`src/rtl/regfile_wport_sched.sv`:
```
// Write-port scheduler for the 32x32 integer register bank.
// The pipeline WB stage and the multi-cycle MDU share one write port.
// MDU results wait in a small FIFO. A starvation counter makes sure that
// FIFO still drains while WB is busy. A pending-write scoreboard stalls ID
// on hazards against MDU destinations that are still in flight.
module regfile_wport_sched #(
   parameter int DEPTH        = 2,
   parameter int STARVE_LIMIT = 4
) (
   input  logic                     clock,
   input  logic                     rst_n,
   input  logic                     wb_valid,
   input  logic [4:0]               wb_rd,
   input  logic [31:0]              wb_data,
   output logic                     wb_hold,
   input  logic                     mdu_valid,
   input  logic [4:0]               mdu_rd,
   input  logic [31:0]              mdu_data,
   output logic                     mdu_ready,
   input  logic                     issue_valid,
   input  logic [4:0]               issue_rd,
   input  logic [4:0]               id_rs1,
   input  logic [4:0]               id_rs2,
   input  logic [4:0]               id_rd,
   output logic                     id_stall,
   output logic                     regWEn,
   output logic [4:0]               addr_D,
   output logic [31:0]              data_D,
   output logic [$clog2(DEPTH):0]   fifo_count
);

   localparam int AW = $clog2(DEPTH);
   localparam int CW = AW + 1;
   localparam int SW = $clog2(STARVE_LIMIT + 1);

   logic [4:0]    r_fifoRd   [DEPTH];
   logic [31:0]   r_fifoData [DEPTH];
   logic [AW-1:0] r_wrPtr;
   logic [AW-1:0] r_rdPtr;
   logic [CW-1:0] r_count;
   logic [31:0]   r_pending;
   logic [SW-1:0] r_starveCnt;

   logic          w_empty;
   logic          w_wbLive;
   logic          w_fifoGnt;
   logic          w_push;
   logic          w_pop;
   logic          w_wbGranted;
   logic [4:0]    w_headRd;
   logic [31:0]   w_headData;
   logic [31:0]   w_pendingNext;

   assign w_empty     = (r_count == '0);
   assign mdu_ready   = (r_count < CW'(DEPTH));
   assign w_wbLive    = wb_valid && (wb_rd != 5'd0);
   assign w_fifoGnt   = !w_empty && (!w_wbLive || (r_starveCnt >= SW'(STARVE_LIMIT)));
   assign w_pop       = w_fifoGnt;
   // Results for x0 are dropped here and never take a FIFO slot.
   assign w_push      = mdu_valid && mdu_ready && (mdu_rd != 5'd0);
   assign w_wbGranted = w_wbLive && !w_fifoGnt;
   assign w_headRd    = r_fifoRd[r_rdPtr];
   assign w_headData  = r_fifoData[r_rdPtr];
   assign wb_hold     = w_wbLive && w_fifoGnt;
   assign fifo_count  = r_count;
   assign id_stall    = r_pending[id_rs1] | r_pending[id_rs2] | r_pending[id_rd];

   // Drive the register bank port. A granted FIFO head beats WB; otherwise a live WB write uses the port.
   always_comb begin
      regWEn = 1'b0;
      addr_D = 5'd0;
      data_D = 32'd0;
      if (w_fifoGnt) begin
         regWEn = 1'b1;
         addr_D = w_headRd;
         data_D = w_headData;
      end else if (w_wbLive) begin
         regWEn = 1'b1;
         addr_D = wb_rd;
         data_D = wb_data;
      end
   end

   // Update the scoreboard. A pop clears its bit, but an issue in the same cycle sets it again. x0 is never pending.
   always_comb begin
      w_pendingNext = r_pending;
      if (w_pop) begin
         w_pendingNext[w_headRd] = 1'b0;
      end
      if (issue_valid && (issue_rd != 5'd0)) begin
         w_pendingNext[issue_rd] = 1'b1;
      end
      w_pendingNext[0] = 1'b0;
   end

   // FIFO storage. It has no reset because the count and pointers say which entries are valid.
   always_ff @(posedge clock) begin
      if (w_push) begin
         r_fifoRd[r_wrPtr]   <= mdu_rd;
         r_fifoData[r_wrPtr] <= mdu_data;
      end
   end

   // FIFO pointers and occupancy. The pointers wrap naturally because DEPTH is a power of two.
   always_ff @(posedge clock or negedge rst_n) begin
      if (!rst_n) begin
         r_wrPtr <= '0;
         r_rdPtr <= '0;
         r_count <= '0;
      end else begin
         if (w_push) begin
            r_wrPtr <= r_wrPtr + AW'(1);
         end
         if (w_pop) begin
            r_rdPtr <= r_rdPtr + AW'(1);
         end
         r_count <= r_count + CW'(w_push) - CW'(w_pop);
      end
   end

   // Starvation counter: counts WB grants made while results wait in the FIFO.
   always_ff @(posedge clock or negedge rst_n) begin
      if (!rst_n) begin
         r_starveCnt <= '0;
      end else if (w_empty || w_fifoGnt) begin
         r_starveCnt <= '0;
      end else if (w_wbGranted && (r_starveCnt < SW'(STARVE_LIMIT))) begin
         r_starveCnt <= r_starveCnt + SW'(1);
      end
   end

   // Pending-write scoreboard register.
   always_ff @(posedge clock or negedge rst_n) begin
      if (!rst_n) begin
         r_pending <= 32'd0;
      end else begin
         r_pending <= w_pendingNext;
      end
   end

endmodule

```
`config.mk`:
```
export PLATFORM = asap7
export DESIGN_NAME = regfile_wport_sched
export DESIGN_NICKNAME = d
export VERILOG_FILES = /design/src/rtl/regfile_wport_sched.sv
export SDC_FILE = /design/constraint.sdc
export NUM_CORES = 1
export LEC_CHECK = 0
export ABC_CLOCK_PERIOD_IN_PS = 777
export BUFFER_PORTS_ARGS = -buffer_cell BUFx4_ASAP7_75t_R
export CAP_MARGIN = 20
export CELL_PAD_IN_SITES_DETAIL_PLACEMENT = 0
export CELL_PAD_IN_SITES_GLOBAL_PLACEMENT = 1
export CORE_MARGIN = 1
export CORE_UTILIZATION = 40
export CORNER = BC
export DETAILED_ROUTE_END_ITERATION = 8
export GPL_TIMING_DRIVEN = 1
export PLACE_DENSITY = 0.83
export REMOVE_ABC_BUFFERS = 1
export SLEW_MARGIN = 40
export SYNTH_ARGS = -nofsm -noshare
export SYNTH_HDL_FRONTEND = slang
export SYNTH_SLANG_ARGS = --single-unit
export TNS_END_PERCENT = 30
```
`constraint.sdc`:
```
# times in ps, capacitances in fF
create_clock -name clock -period 777 [get_ports clock]
set_input_delay 194.25 -clock clock [delete_from_list [all_inputs] [get_ports clock]]
set_output_delay 194.25 -clock clock [all_outputs]
set_load 2 [all_outputs]
```
==> results of run 1 <==
==> cell usage in the layout, fill, tap and decap left out, types with 5 or more instances in the layout <==
cell type	instances
DFFASRHQNx1	38
NAND2x1	52
BUFx3	5
TIEHIx1	38
DFFHQNx1	74
BUFx4	150
OR3x1	29
NOR2x1	73
AND3x1	83
OAI21x1	23
AO32x1	5
OA21x2	14
INVx1	84
OA211x2	45
AO21x1	180
AOI21x1	10
AND2x2	7
==> sequential cells by signal (all words and copies together) (netlist names) <==
name / flops
r_pending: 31
r_rdPtr: 1
fifo_count: 2
r_fifoRd: 10
r_starveCnt: 3
r_wrPtr: 1
r_fifoData: 64
==> layout make-up <==
type | count | area share [%]
clock inverters | 7 | 1.48
tie cells | 38 | 1.45
clock buffers | 9 | 0.803
inverters | 85 | 3.26
multi-input cells | 545 | 44.9
flip-flops and latches | 112 | 31.5
repair buffers | 149 | 13.8
well taps | 112 | 2.86
==> tightest hold or removal path, delay by kind of cell (launching register included) <==
kind / cells / cell delay, ps
and+or+nand+nor: 1 / 13
DFF: 1 / 45
buffers and inverters: 1 / 5
==> worst paths after layout <==
path	startpoint	slack [ps]	endpoint	cells after the start
worst max register to register	fifo_count[1]$_DFF_PN0_	507	r_pending[27]$_DFF_PN0_	6
min in group asynchronous	rst_n	146	r_wrPtr$_DFFE_PN0P_	1
max in group asynchronous	rst_n	603	r_pending[17]$_DFF_PN0_	1
worst min-delay path	r_starveCnt[1]$_DFF_PN0_	45	r_starveCnt[2]$_DFF_PN0_	2
worst min register to register	r_starveCnt[1]$_DFF_PN0_	45	r_starveCnt[2]$_DFF_PN0_	2
worst max-delay path	wb_rd[4]	125	data_D[7]	7
==> per-stage QoR <==
step | hold WS, ps | util [%] | area (sq um) | power (W)
2_1_floorplan | 43.0 | - | 92.6 | 0.00101
3_3_place_gp | 44.4 | 47.6 | 111 | 0.00116
3_5_place_dp | 44.2 | 48.0 | 112 | 0.00117
4_1_cts | 45.1 | 49.1 | 114 | 0.00129
5_1_grt | 46.9 | 49.1 | 114 | 0.00133
6_report | 45.0 | 49.1 | 114 | 0.00129
==> logic make-up after synthesis <==
kind of cell | synth area share [%]
compound gates | 29.2
simple gates | 23.9
flops | 37.8
buf+inv | 8.20
other cells | 0.0460
xor+xnor | 0.843
==> layer usage <==
layer / vias to the layer above / global-route usage, % / part of all wire (%)
M7: - / 0 / 0
M6: 0 / 0 / 0
M5: 0 / 2.59 / 3.6
M4: 76 / 3.79 / 9.7
M3: 370 / 17.4 / 48
M2: 4017 / 19.6 / 39
M1: 2986 / - / -
==> report_power, final <==
part / total [W] / leakage, nW / switching (W) / internal [W]
Sequential: 0.000488 / 16.1 / 0.0000877 / 0.000400
Combinational: 0.000672 / 47.6 / 0.000327 / 0.000345
Clock: 0.000126 / 1.43 / 0.0000870 / 0.0000385
==> impl_metrics.ini, run 1 <==
[floorplan]
start_util_pct = 40.9
rows = 56
core_sq_um = 233
die_h_um = 17.4
die_w_um = 17.4
dieArea_sq_um = 303
pin_count = 142

[logic_synthesis]
netlist-cell-type-count = 29
synth_seq_cells = 112
synthTopCellsByArea = DFFHQNx1 23%, AO21x1 17%, DFFASRHQNx1 15%, AND3x1 7.7%, NOR2x1 6.7%
seq_area_frac_synth_pct = 37.8
post-synth-top-area-cell = DFFHQNx1
ys_warn_count = 1
syn_avg_cell_area_sq_um = 0.120
yosysMostFrequentCell = AO21x1
async_reset_ff_share_pct = 33.9
synth_common_cells = 180 x AO21x1, 84 x AND3x1, 84 x INVx1
synth_top_area_share_pct = 22.7
synth_cells = 795
syn_area_sq_um = 95.1
ys.flop_type = DFFHQNx1

[sta]
period_share_pct = 83.9
relSlewSlack_pct = 40.9
fin_ws_ps = 125
finalHoldViolations = 0
finalMaxSlewViolations = 0
tightest_slew_ps = 189
fin_tns_setup_ps = 0
setup_viol_count_final = 0
fmax_ghz = 1.53
finalClockSkew_ps = 3.85
post-route-min-period_ps = 652
rsz0062_at_grt = false

[detailed_routing]
vias_per_cell = 7.05
drtPass1Iterations = 4
drcViolationCount = 0
ant_nets = 0
m2_length_um = 857
wl_m3_um = 1050
wl_per_cell_um = 2.09
first_iter_violations = 177
m4_length_um = 214
num_vias = 7449
drt-total-wl_um = 2210

[cts]
clk_pin_slew_worst_paths_ps = 26
cts_buffers = 9
cts_tree = done
clkSinkCount = 112
insertion_delay_ps = 52
ctsRootBufferMaster = BUFx4
htree_levels = 3
ctsLongestPathBuffers = 2
post-cts-setup-buffers = 0
cts_hold_buf = 0
post_cts_resized = 0

[setup_path]
critPathLaunchType = input pin
worstSetupEndpointType = primary output
crit_top_cell = BUFx4
crit_chain = BUFx4 > OR4x1 > OA21x2 > AOI21x1 > BUFx3 > AO21x1 > BUFx4
slowest_stage = AOI21x1
crit_fanout = 39
crit_arrival_ps = 457
worst-path-buf-inv = 3
path_delay_family = compound AO/OA/AOI/OAI gates
critPathRequiredTime_ps = 583
cpPeakStageDelay_ps = 68
worstSetupPathType = in2out

[placement]
gp_congestion = 0.540
dp_cells = 1041
dpl_worst_slack_ps = 130
io_buffers = 141
post-dp-hpwl_um = 1670

[finish]
drive_above_1_share_pct = 26.0
multi_input_area_sq_um = 51.3
fill_cells = 1288
final_cells = 1057
nets = 1039
antenna_cells = 0
syn2layout_area_growth_pct = 20.2
seqCellArea_sq_um = 36.0

[pwr]
p_leak_nw = 65.1
power.density_nw_per_um2 = 11200
ir_drop_mv = 2.91

[grt]
grt_pass1_wl_um = 3470
grtUsageTotal_pct = 8.84
grt-ovfl-total = 0
grt_max_degree = 66
grt_pass1_vias = 6882

[run]
maxCapViolations = 0

[min_path]
worstHoldPathType = reg2reg

[status]
status = completed
(Power assumes the default switching activity.)
==> inputs of run 2 (changes only) <==
--- a/config.mk
+++ b/config.mk
@@ -5,7 +5,8 @@
 export SDC_FILE = /design/constraint.sdc
 export NUM_CORES = 1
 export LEC_CHECK = 0
-export ABC_CLOCK_PERIOD_IN_PS = 777
+export ABC_AREA = 1
+export ABC_CLOCK_PERIOD_IN_PS = 555
 export BUFFER_PORTS_ARGS = -buffer_cell BUFx4_ASAP7_75t_R
 export CAP_MARGIN = 20
 export CELL_PAD_IN_SITES_DETAIL_PLACEMENT = 0
@@ -15,7 +16,7 @@
 export CORNER = BC
 export DETAILED_ROUTE_END_ITERATION = 8
 export GPL_TIMING_DRIVEN = 1
-export PLACE_DENSITY = 0.83
+export PLACE_DENSITY = 0.85
 export REMOVE_ABC_BUFFERS = 1
 export SLEW_MARGIN = 40
 export SYNTH_ARGS = -nofsm -noshare
==> constraint.sdc (replaced) <==
# times in ps, capacitances in fF
create_clock -name clock -period 555 [get_ports clock]
set_input_delay 138.75 -clock clock [delete_from_list [all_inputs] [get_ports clock]]
set_output_delay 138.75 -clock clock [all_outputs]
set_load 2 [all_outputs]
==> run 2 against run 1 <==
Compared with the run above: register-to-register slack lost 230 ps; clock power grew 49%; clock skew grew 0.14 ps; first-iteration DRC count shrank 20%; clock-buffer cell count grew 1; via count grew 1.3%; largest power group unchanged.
==> impl_metrics.ini, run 2 <==
[cts]
post_cts_resized = 0
cts_buffers = 9
ctsLongestPathBuffers = 2
cts_tree = done
ctsRootBufferMaster = BUFx4
insertion_delay_ps = 51
clkSinkCount = 112
post-cts-setup-buffers = 0
htree_levels = 3
cts_hold_buf = 0
clk_pin_slew_worst_paths_ps = 24

[setup_path]
crit_chain = BUFx4 > NOR3x1 > AOI21x1 > AND2x4 > NOR2x2 > INVx2 > BUFx6f > NOR2x1 > AO21x1 > BUFx4
r2r_start = r_rdPtr$_DFFE_PN0P_
crit_top_cell = BUFx4
worstSetupEndpointType = primary output
critPathRequiredTime_ps = 416
slowest_stage = BUFx6f
crit_fanout = 23
cp-startpoint = wb_rd[4]
worstSetupPathType = in2out
cpPeakStageDelay_ps = 32
path_delay_family = buffers and inverters
worst-path-buf-inv = 4
critPathLaunchType = input pin
crit_arrival_ps = 331

[placement]
placed_cell_area_sq_um = 120
post-dp-hpwl_um = 1650
io_buffers = 141
gp_congestion = 0.537
dp_cells = 1111

[logic_synthesis]
synth_common_cells = 164 x NOR2x1, 123 x AO21x1, 87 x AND2x2
ys_warn_count = 1
synth_top_area_share_pct = 20.4
synthTopCellsByArea = DFFHQNx1 20%, DFFASRHQNx1 14%, NOR2x1 14%, AO21x1 10%, OAI21x1 8.6%
seq_area_frac_synth_pct = 34.0
yosysMostFrequentCell = NOR2x1
syn_area_sq_um = 106
async_reset_ff_share_pct = 33.9
syn_avg_cell_area_sq_um = 0.123
ys.flop_type = DFFHQNx1
netlist-cell-type-count = 33
synth_seq_cells = 112
synth_cells = 865
post-synth-top-area-cell = DFFHQNx1

[floorplan]
rows = 59
die_h_um = 18.3
core_sq_um = 258
pin_count = 142
die_w_um = 18.3
start_util_pct = 41.1
dieArea_sq_um = 334

[finish]
final_cells = 1127
drive_above_1_share_pct = 31.0
reg.largest.list = r_fifoData (64), r_pending (31), r_fifoRd (10)
final_common_cell = NOR2x1
fill_cells = 1418
mostFrequentLayoutCells = 164 x NOR2x1, 150 x BUFx4, 123 x AO21x1
fin_area_sq_um = 123
antenna_cells = 0
syn2layout_area_growth_pct = 16.2
nets = 1103
largest_reg_flops = 64
regMostFlops = r_fifoData

[sta]
post-route-min-period_ps = 470
fmax_ghz = 2.13
relSlewSlack_pct = 56.4
finalClockSkew_ps = 3.99
period_share_pct = 84.6
tightest_slew_ps = 139
finalMaxSlewViolations = 0
setup_viol_count_final = 0
hold_ws_ps = 43.9
rsz0062_at_grt = false
finalHoldViolations = 0

[detailed_routing]
wl_per_cell_um = 1.91
ant_nets = 0
drcViolationCount = 0
first_iter_violations = 142
drt-total-wl_um = 2150
vias_per_cell = 6.70
drtPass1Iterations = 2
num_vias = 7548

[pwr]
p_leak_nw = 71.0
power.density_nw_per_um2 = 15200
ir_drop_mv = 3.66

[grt]
grt_max_degree = 69
grtUsageTotal_pct = 7.93
grt_pass1_wl_um = 3520
grt-ovfl-total = 0
grt_pass1_vias = 7137

[min_path]
worstHoldPathType = reg2reg
worstHoldStart = r_pending[25]$_DFF_PN0_

[run]
maxCapViolations = 0

[status]
status = completed
## run 2: area by class of cell
cell class / count / area, sq um / share of cell area (%)
inverter: 45 / 2.13 / 1.73
sequential: 112 / 36.0 / 29.2
timing repair buffer: 147 / 15.1 / 12.3
clock inverter: 6 / 1.30 / 1.05
tap: 118 / 3.44 / 2.80
tie: 38 / 1.66 / 1.35
multi-input combinational: 651 / 62.1 / 50.5
clock buffer: 10 / 1.36 / 1.10
## run 2: path summary, 6_finish.rpt
check / slack [ps] / to / cells past startpoint
max in group asynchronous: 436 / r_pending[18]$_DFF_PN0_ / 1
setup / recovery: 85 / data_D[12] / 10
hold reg to reg: 44 / r_pending[25]$_DFF_PN0_ / 1
hold / removal: 44 / r_pending[25]$_DFF_PN0_ / 1
setup reg to reg: 280 / r_pending[11]$_DFF_PN0_ / 8
min in group asynchronous: 90 / r_starveCnt[2]$_DFF_PN0_ / 1
## run 2: metal layers
metal  share of wire, %  wire [um]  track usage [%]  vias up
M1                    -          -                -     3091
M2                   40        854             18.0     4027
M3                   47       1010             15.3      344
M4                  9.8        211             3.31       86
M5                  3.5         76             2.34        0
M6                    0          0                0        0
M7                    0          0                0        -
## run 2: per-stage QoR
step	utilization [%]	setup TNS, ps	setup slack, ps	total power, W
after floorplan	-	-41.2	-1.29	0.00147
after global placement	46.7	0	91.2	0.00169
after detailed placement	46.7	0	89.0	0.00169
after CTS	47.7	0	89.1	0.00187
after global routing	47.7	0	77.5	0.00194
final	47.7	0	85.2	0.00187
## run 2: cells by family after synthesis
logic type / share of synthesized area, %
DFF: 34.0
and+or+nand+nor: 30.4
buffers and inverters: 7.37
AOI/OAI and AO/OA: 27.7
xor gates and xnor gates: 0.605
other: 0.0413
## run 2: power by group
part / total, W / internal (W) / switching, W
Clock: 0.000188 / 0.0000738 / 0.000114
Sequential: 0.000702 / 0.000558 / 0.000144
Combinational: 0.000977 / 0.000508 / 0.000469
Total: 0.00187 / 0.00114 / 0.000727
==> inputs of run 3 (changes only) <==
--- a/config.mk
+++ b/config.mk
@@ -5,14 +5,14 @@
 export SDC_FILE = /design/constraint.sdc
 export NUM_CORES = 1
 export LEC_CHECK = 0
-export ABC_AREA = 1
-export ABC_CLOCK_PERIOD_IN_PS = 555
+export ABC_AREA = 0
+export ABC_CLOCK_PERIOD_IN_PS = 420
 export BUFFER_PORTS_ARGS = -buffer_cell BUFx4_ASAP7_75t_R
 export CAP_MARGIN = 20
 export CELL_PAD_IN_SITES_DETAIL_PLACEMENT = 0
 export CELL_PAD_IN_SITES_GLOBAL_PLACEMENT = 1
 export CORE_MARGIN = 1
-export CORE_UTILIZATION = 40
+export CORE_UTILIZATION = 39
 export CORNER = BC
 export DETAILED_ROUTE_END_ITERATION = 8
 export GPL_TIMING_DRIVEN = 1
==> constraint.sdc (replaced) <==
# times in ps, capacitances in fF
create_clock -name clock -period 420 [get_ports clock]
set_input_delay 105 -clock clock [delete_from_list [all_inputs] [get_ports clock]]
set_output_delay 105 -clock clock [all_outputs]
set_load 2 [all_outputs]
==> run 3 against run 2 <==
Compared with the run above: sequential power grew 29%; via count grew 1.2%; sequential share of layout area grew 2.2 points; cell area shrank 7.0%; clock-buffer cell count grew 2; hold slack gained 1.6 ps; non-clock buffer count grew 6; critical path depth shrank 2; largest power group unchanged.
==> impl_metrics.ini, run 3 (synthesis gave the netlist of run 1 again) <==
[finish]
regMostFlops = r_fifoData
drive_above_1_share_pct = 26.2
final_common_cell = AO21x1
syn2layout_area_growth_pct = 20.3
reg.largest.list = r_fifoData (64), r_pending (31), r_fifoRd (10)
nets = 1043
largest_reg_flops = 64
mostFrequentLayoutCells = 180 x AO21x1, 150 x BUFx4, 84 x INVx1, 84 x AND3x1, 74 x DFFHQNx1
antenna_cells = 0

[grt]
grt_pass1_wl_um = 3480
grt_max_degree = 41
grt_pass1_vias = 6903
grt-ovfl-total = 0
grtUsageTotal_pct = 8.76

[cts]
cts_tree = done
cts_hold_buf = 0
htree_levels = 3
clk_pin_slew_worst_paths_ps = 25
ctsLongestPathBuffers = 2
post-cts-setup-buffers = 0
clkSinkCount = 112
ctsRootBufferMaster = BUFx4
post_cts_resized = 0
cts_buffers = 9
insertion_delay_ps = 52

[min_path]
hold_depth = 2
worstHoldPathType = reg2reg
worstHoldStart = r_fifoRd[0][0]$_DFFE_PP_
hold_end = r_fifoRd[0][0]$_DFFE_PP_

[detailed_routing]
drt-total-wl_um = 2240
first_iter_violations = 203
wl_per_cell_um = 2.10
drcViolationCount = 0
m2_length_um = 880
m4_length_um = 266
vias_per_cell = 7.18
drtPass1Iterations = 4
num_vias = 7637
wl_m3_um = 1020
ant_nets = 0

[pwr]
p_leak_nw = 65.7
power.density_nw_per_um2 = 21300
report.power.total_w = 0.00244
ir_drop_mv = 4.69

[floorplan]
start_util_pct = 39.7
rows = 57
die_h_um = 17.6
dieArea_sq_um = 310
core_sq_um = 239
die_w_um = 17.6
pin_count = 142

[setup_path]
critPathLaunchType = input pin
crit_arrival_ps = 283
worst-path-buf-inv = 3
slowest_stage = OA211x2
worstSetupPathType = in2out
r2r_slack_ps = 183
crit_top_cell = BUFx4
path_delay_family = compound AO/OA/AOI/OAI gates
worstSetupEndpointType = primary output
reg2regPathDepth = 5
critPathRequiredTime_ps = 315
crit_chain = BUFx4 > INVx1 > OA211x2 > OR3x1 > AO21x1 > AO32x1 > AO221x1 > BUFx4
r2r_start = r_rdPtr$_DFFE_PN0P_
r2r_end = r_pending[29]$_DFF_PN0_
cpPeakStageDelay_ps = 34
crit_fanout = 9

[run]
maxCapViolations = 0

[status]
status = completed

[sta]
finalMaxSlewViolations = 0
rsz0062_at_grt = false
finalClockSkew_ps = 4.43
relSlewSlack_pct = 66.9
tightest_slew_ps = 106
fin_tns_setup_ps = 0
setup_viol_count_final = 0
post-route-min-period_ps = 388
finalHoldViolations = 0
period_share_pct = 92.4
fmax_ghz = 2.58

[placement]
post-dp-hpwl_um = 1700
io_buffers = 141
gp_congestion = 0.557
-- run 3: cell count changes in the layout (fill, tap and decap cells not counted), sizes merged, moves of 25 or more --
cell   delta
INV      +40
NOR2     -92
OA211    +44
OR3      +28
AOI21    -25
AND2     -81
AND3     +35
OAI21    -55
-- run 3: tightest hold or removal path, stage by stage, from the launching register on --
cell and delay [ps]:
DFFHQNx1 41, NAND2x1 7, OA21x2 11
-- run 3: how the worst max path moves through the flow --
| stage | startpoint | endpoint | slack, ps | depth (start not counted) |
|---|---|---|---|---|
| after floorplan | wb_rd[4] | addr_D[0] | 7 | 5 |
| after global placement | id_rs2[2] | id_stall | 35 | 8 |
| after detailed placement | wb_rd[4] | data_D[20] | 34 | 8 |
| after CTS | wb_rd[4] | data_D[20] | 34 | 8 |
| after global routing | id_rs1[0] | id_stall | 26 | 8 |
| final | id_rs2[2] | id_stall | 32 | 8 |
-- run 3: power breakdown --
part	switching (W)	total, W	internal [W]
sequential	0.000169	0.000909	0.000740
clock	0.000149	0.000303	0.000155
combinational	0.000601	0.00123	0.000627
-- run 3: layout make-up --
cell class,instances,area [sq um]
repair buffers,153,15.6
multi-input cells,545,51.3
well taps,114,3.32
tie cells,38,1.66
inverters,85,3.73
fillers,1271,125
clock buffers,12,2.23
clock inverters,4,0.627
flip-flops and latches,112,36.0
-- run 3: metal layers --
layer  vias up  GRT usage, %  share of wire (%)
M7           -             0                  0
M6           0             0                  0
M5           0          2.53                3.2
M4          68          3.71                 12
M3         491          16.6                 45
M2        4085          20.2                 39
M1        2993             -                  -
-- run 3: stage by stage --
step	std cells	instance area, sq um	hold slack, ps	util, %	setup slack [ps]
2_1_floorplan	780	92.6	43.0	-	6.71
3_3_place_gp	1047	112	44.4	46.6	34.6
3_5_place_dp	1047	112	44.3	46.6	34.0
4_1_cts	1063	114	45.3	47.8	33.8
5_1_grt	1063	114	47.0	47.8	25.6
6_report	1063	114	45.5	47.8	32.0
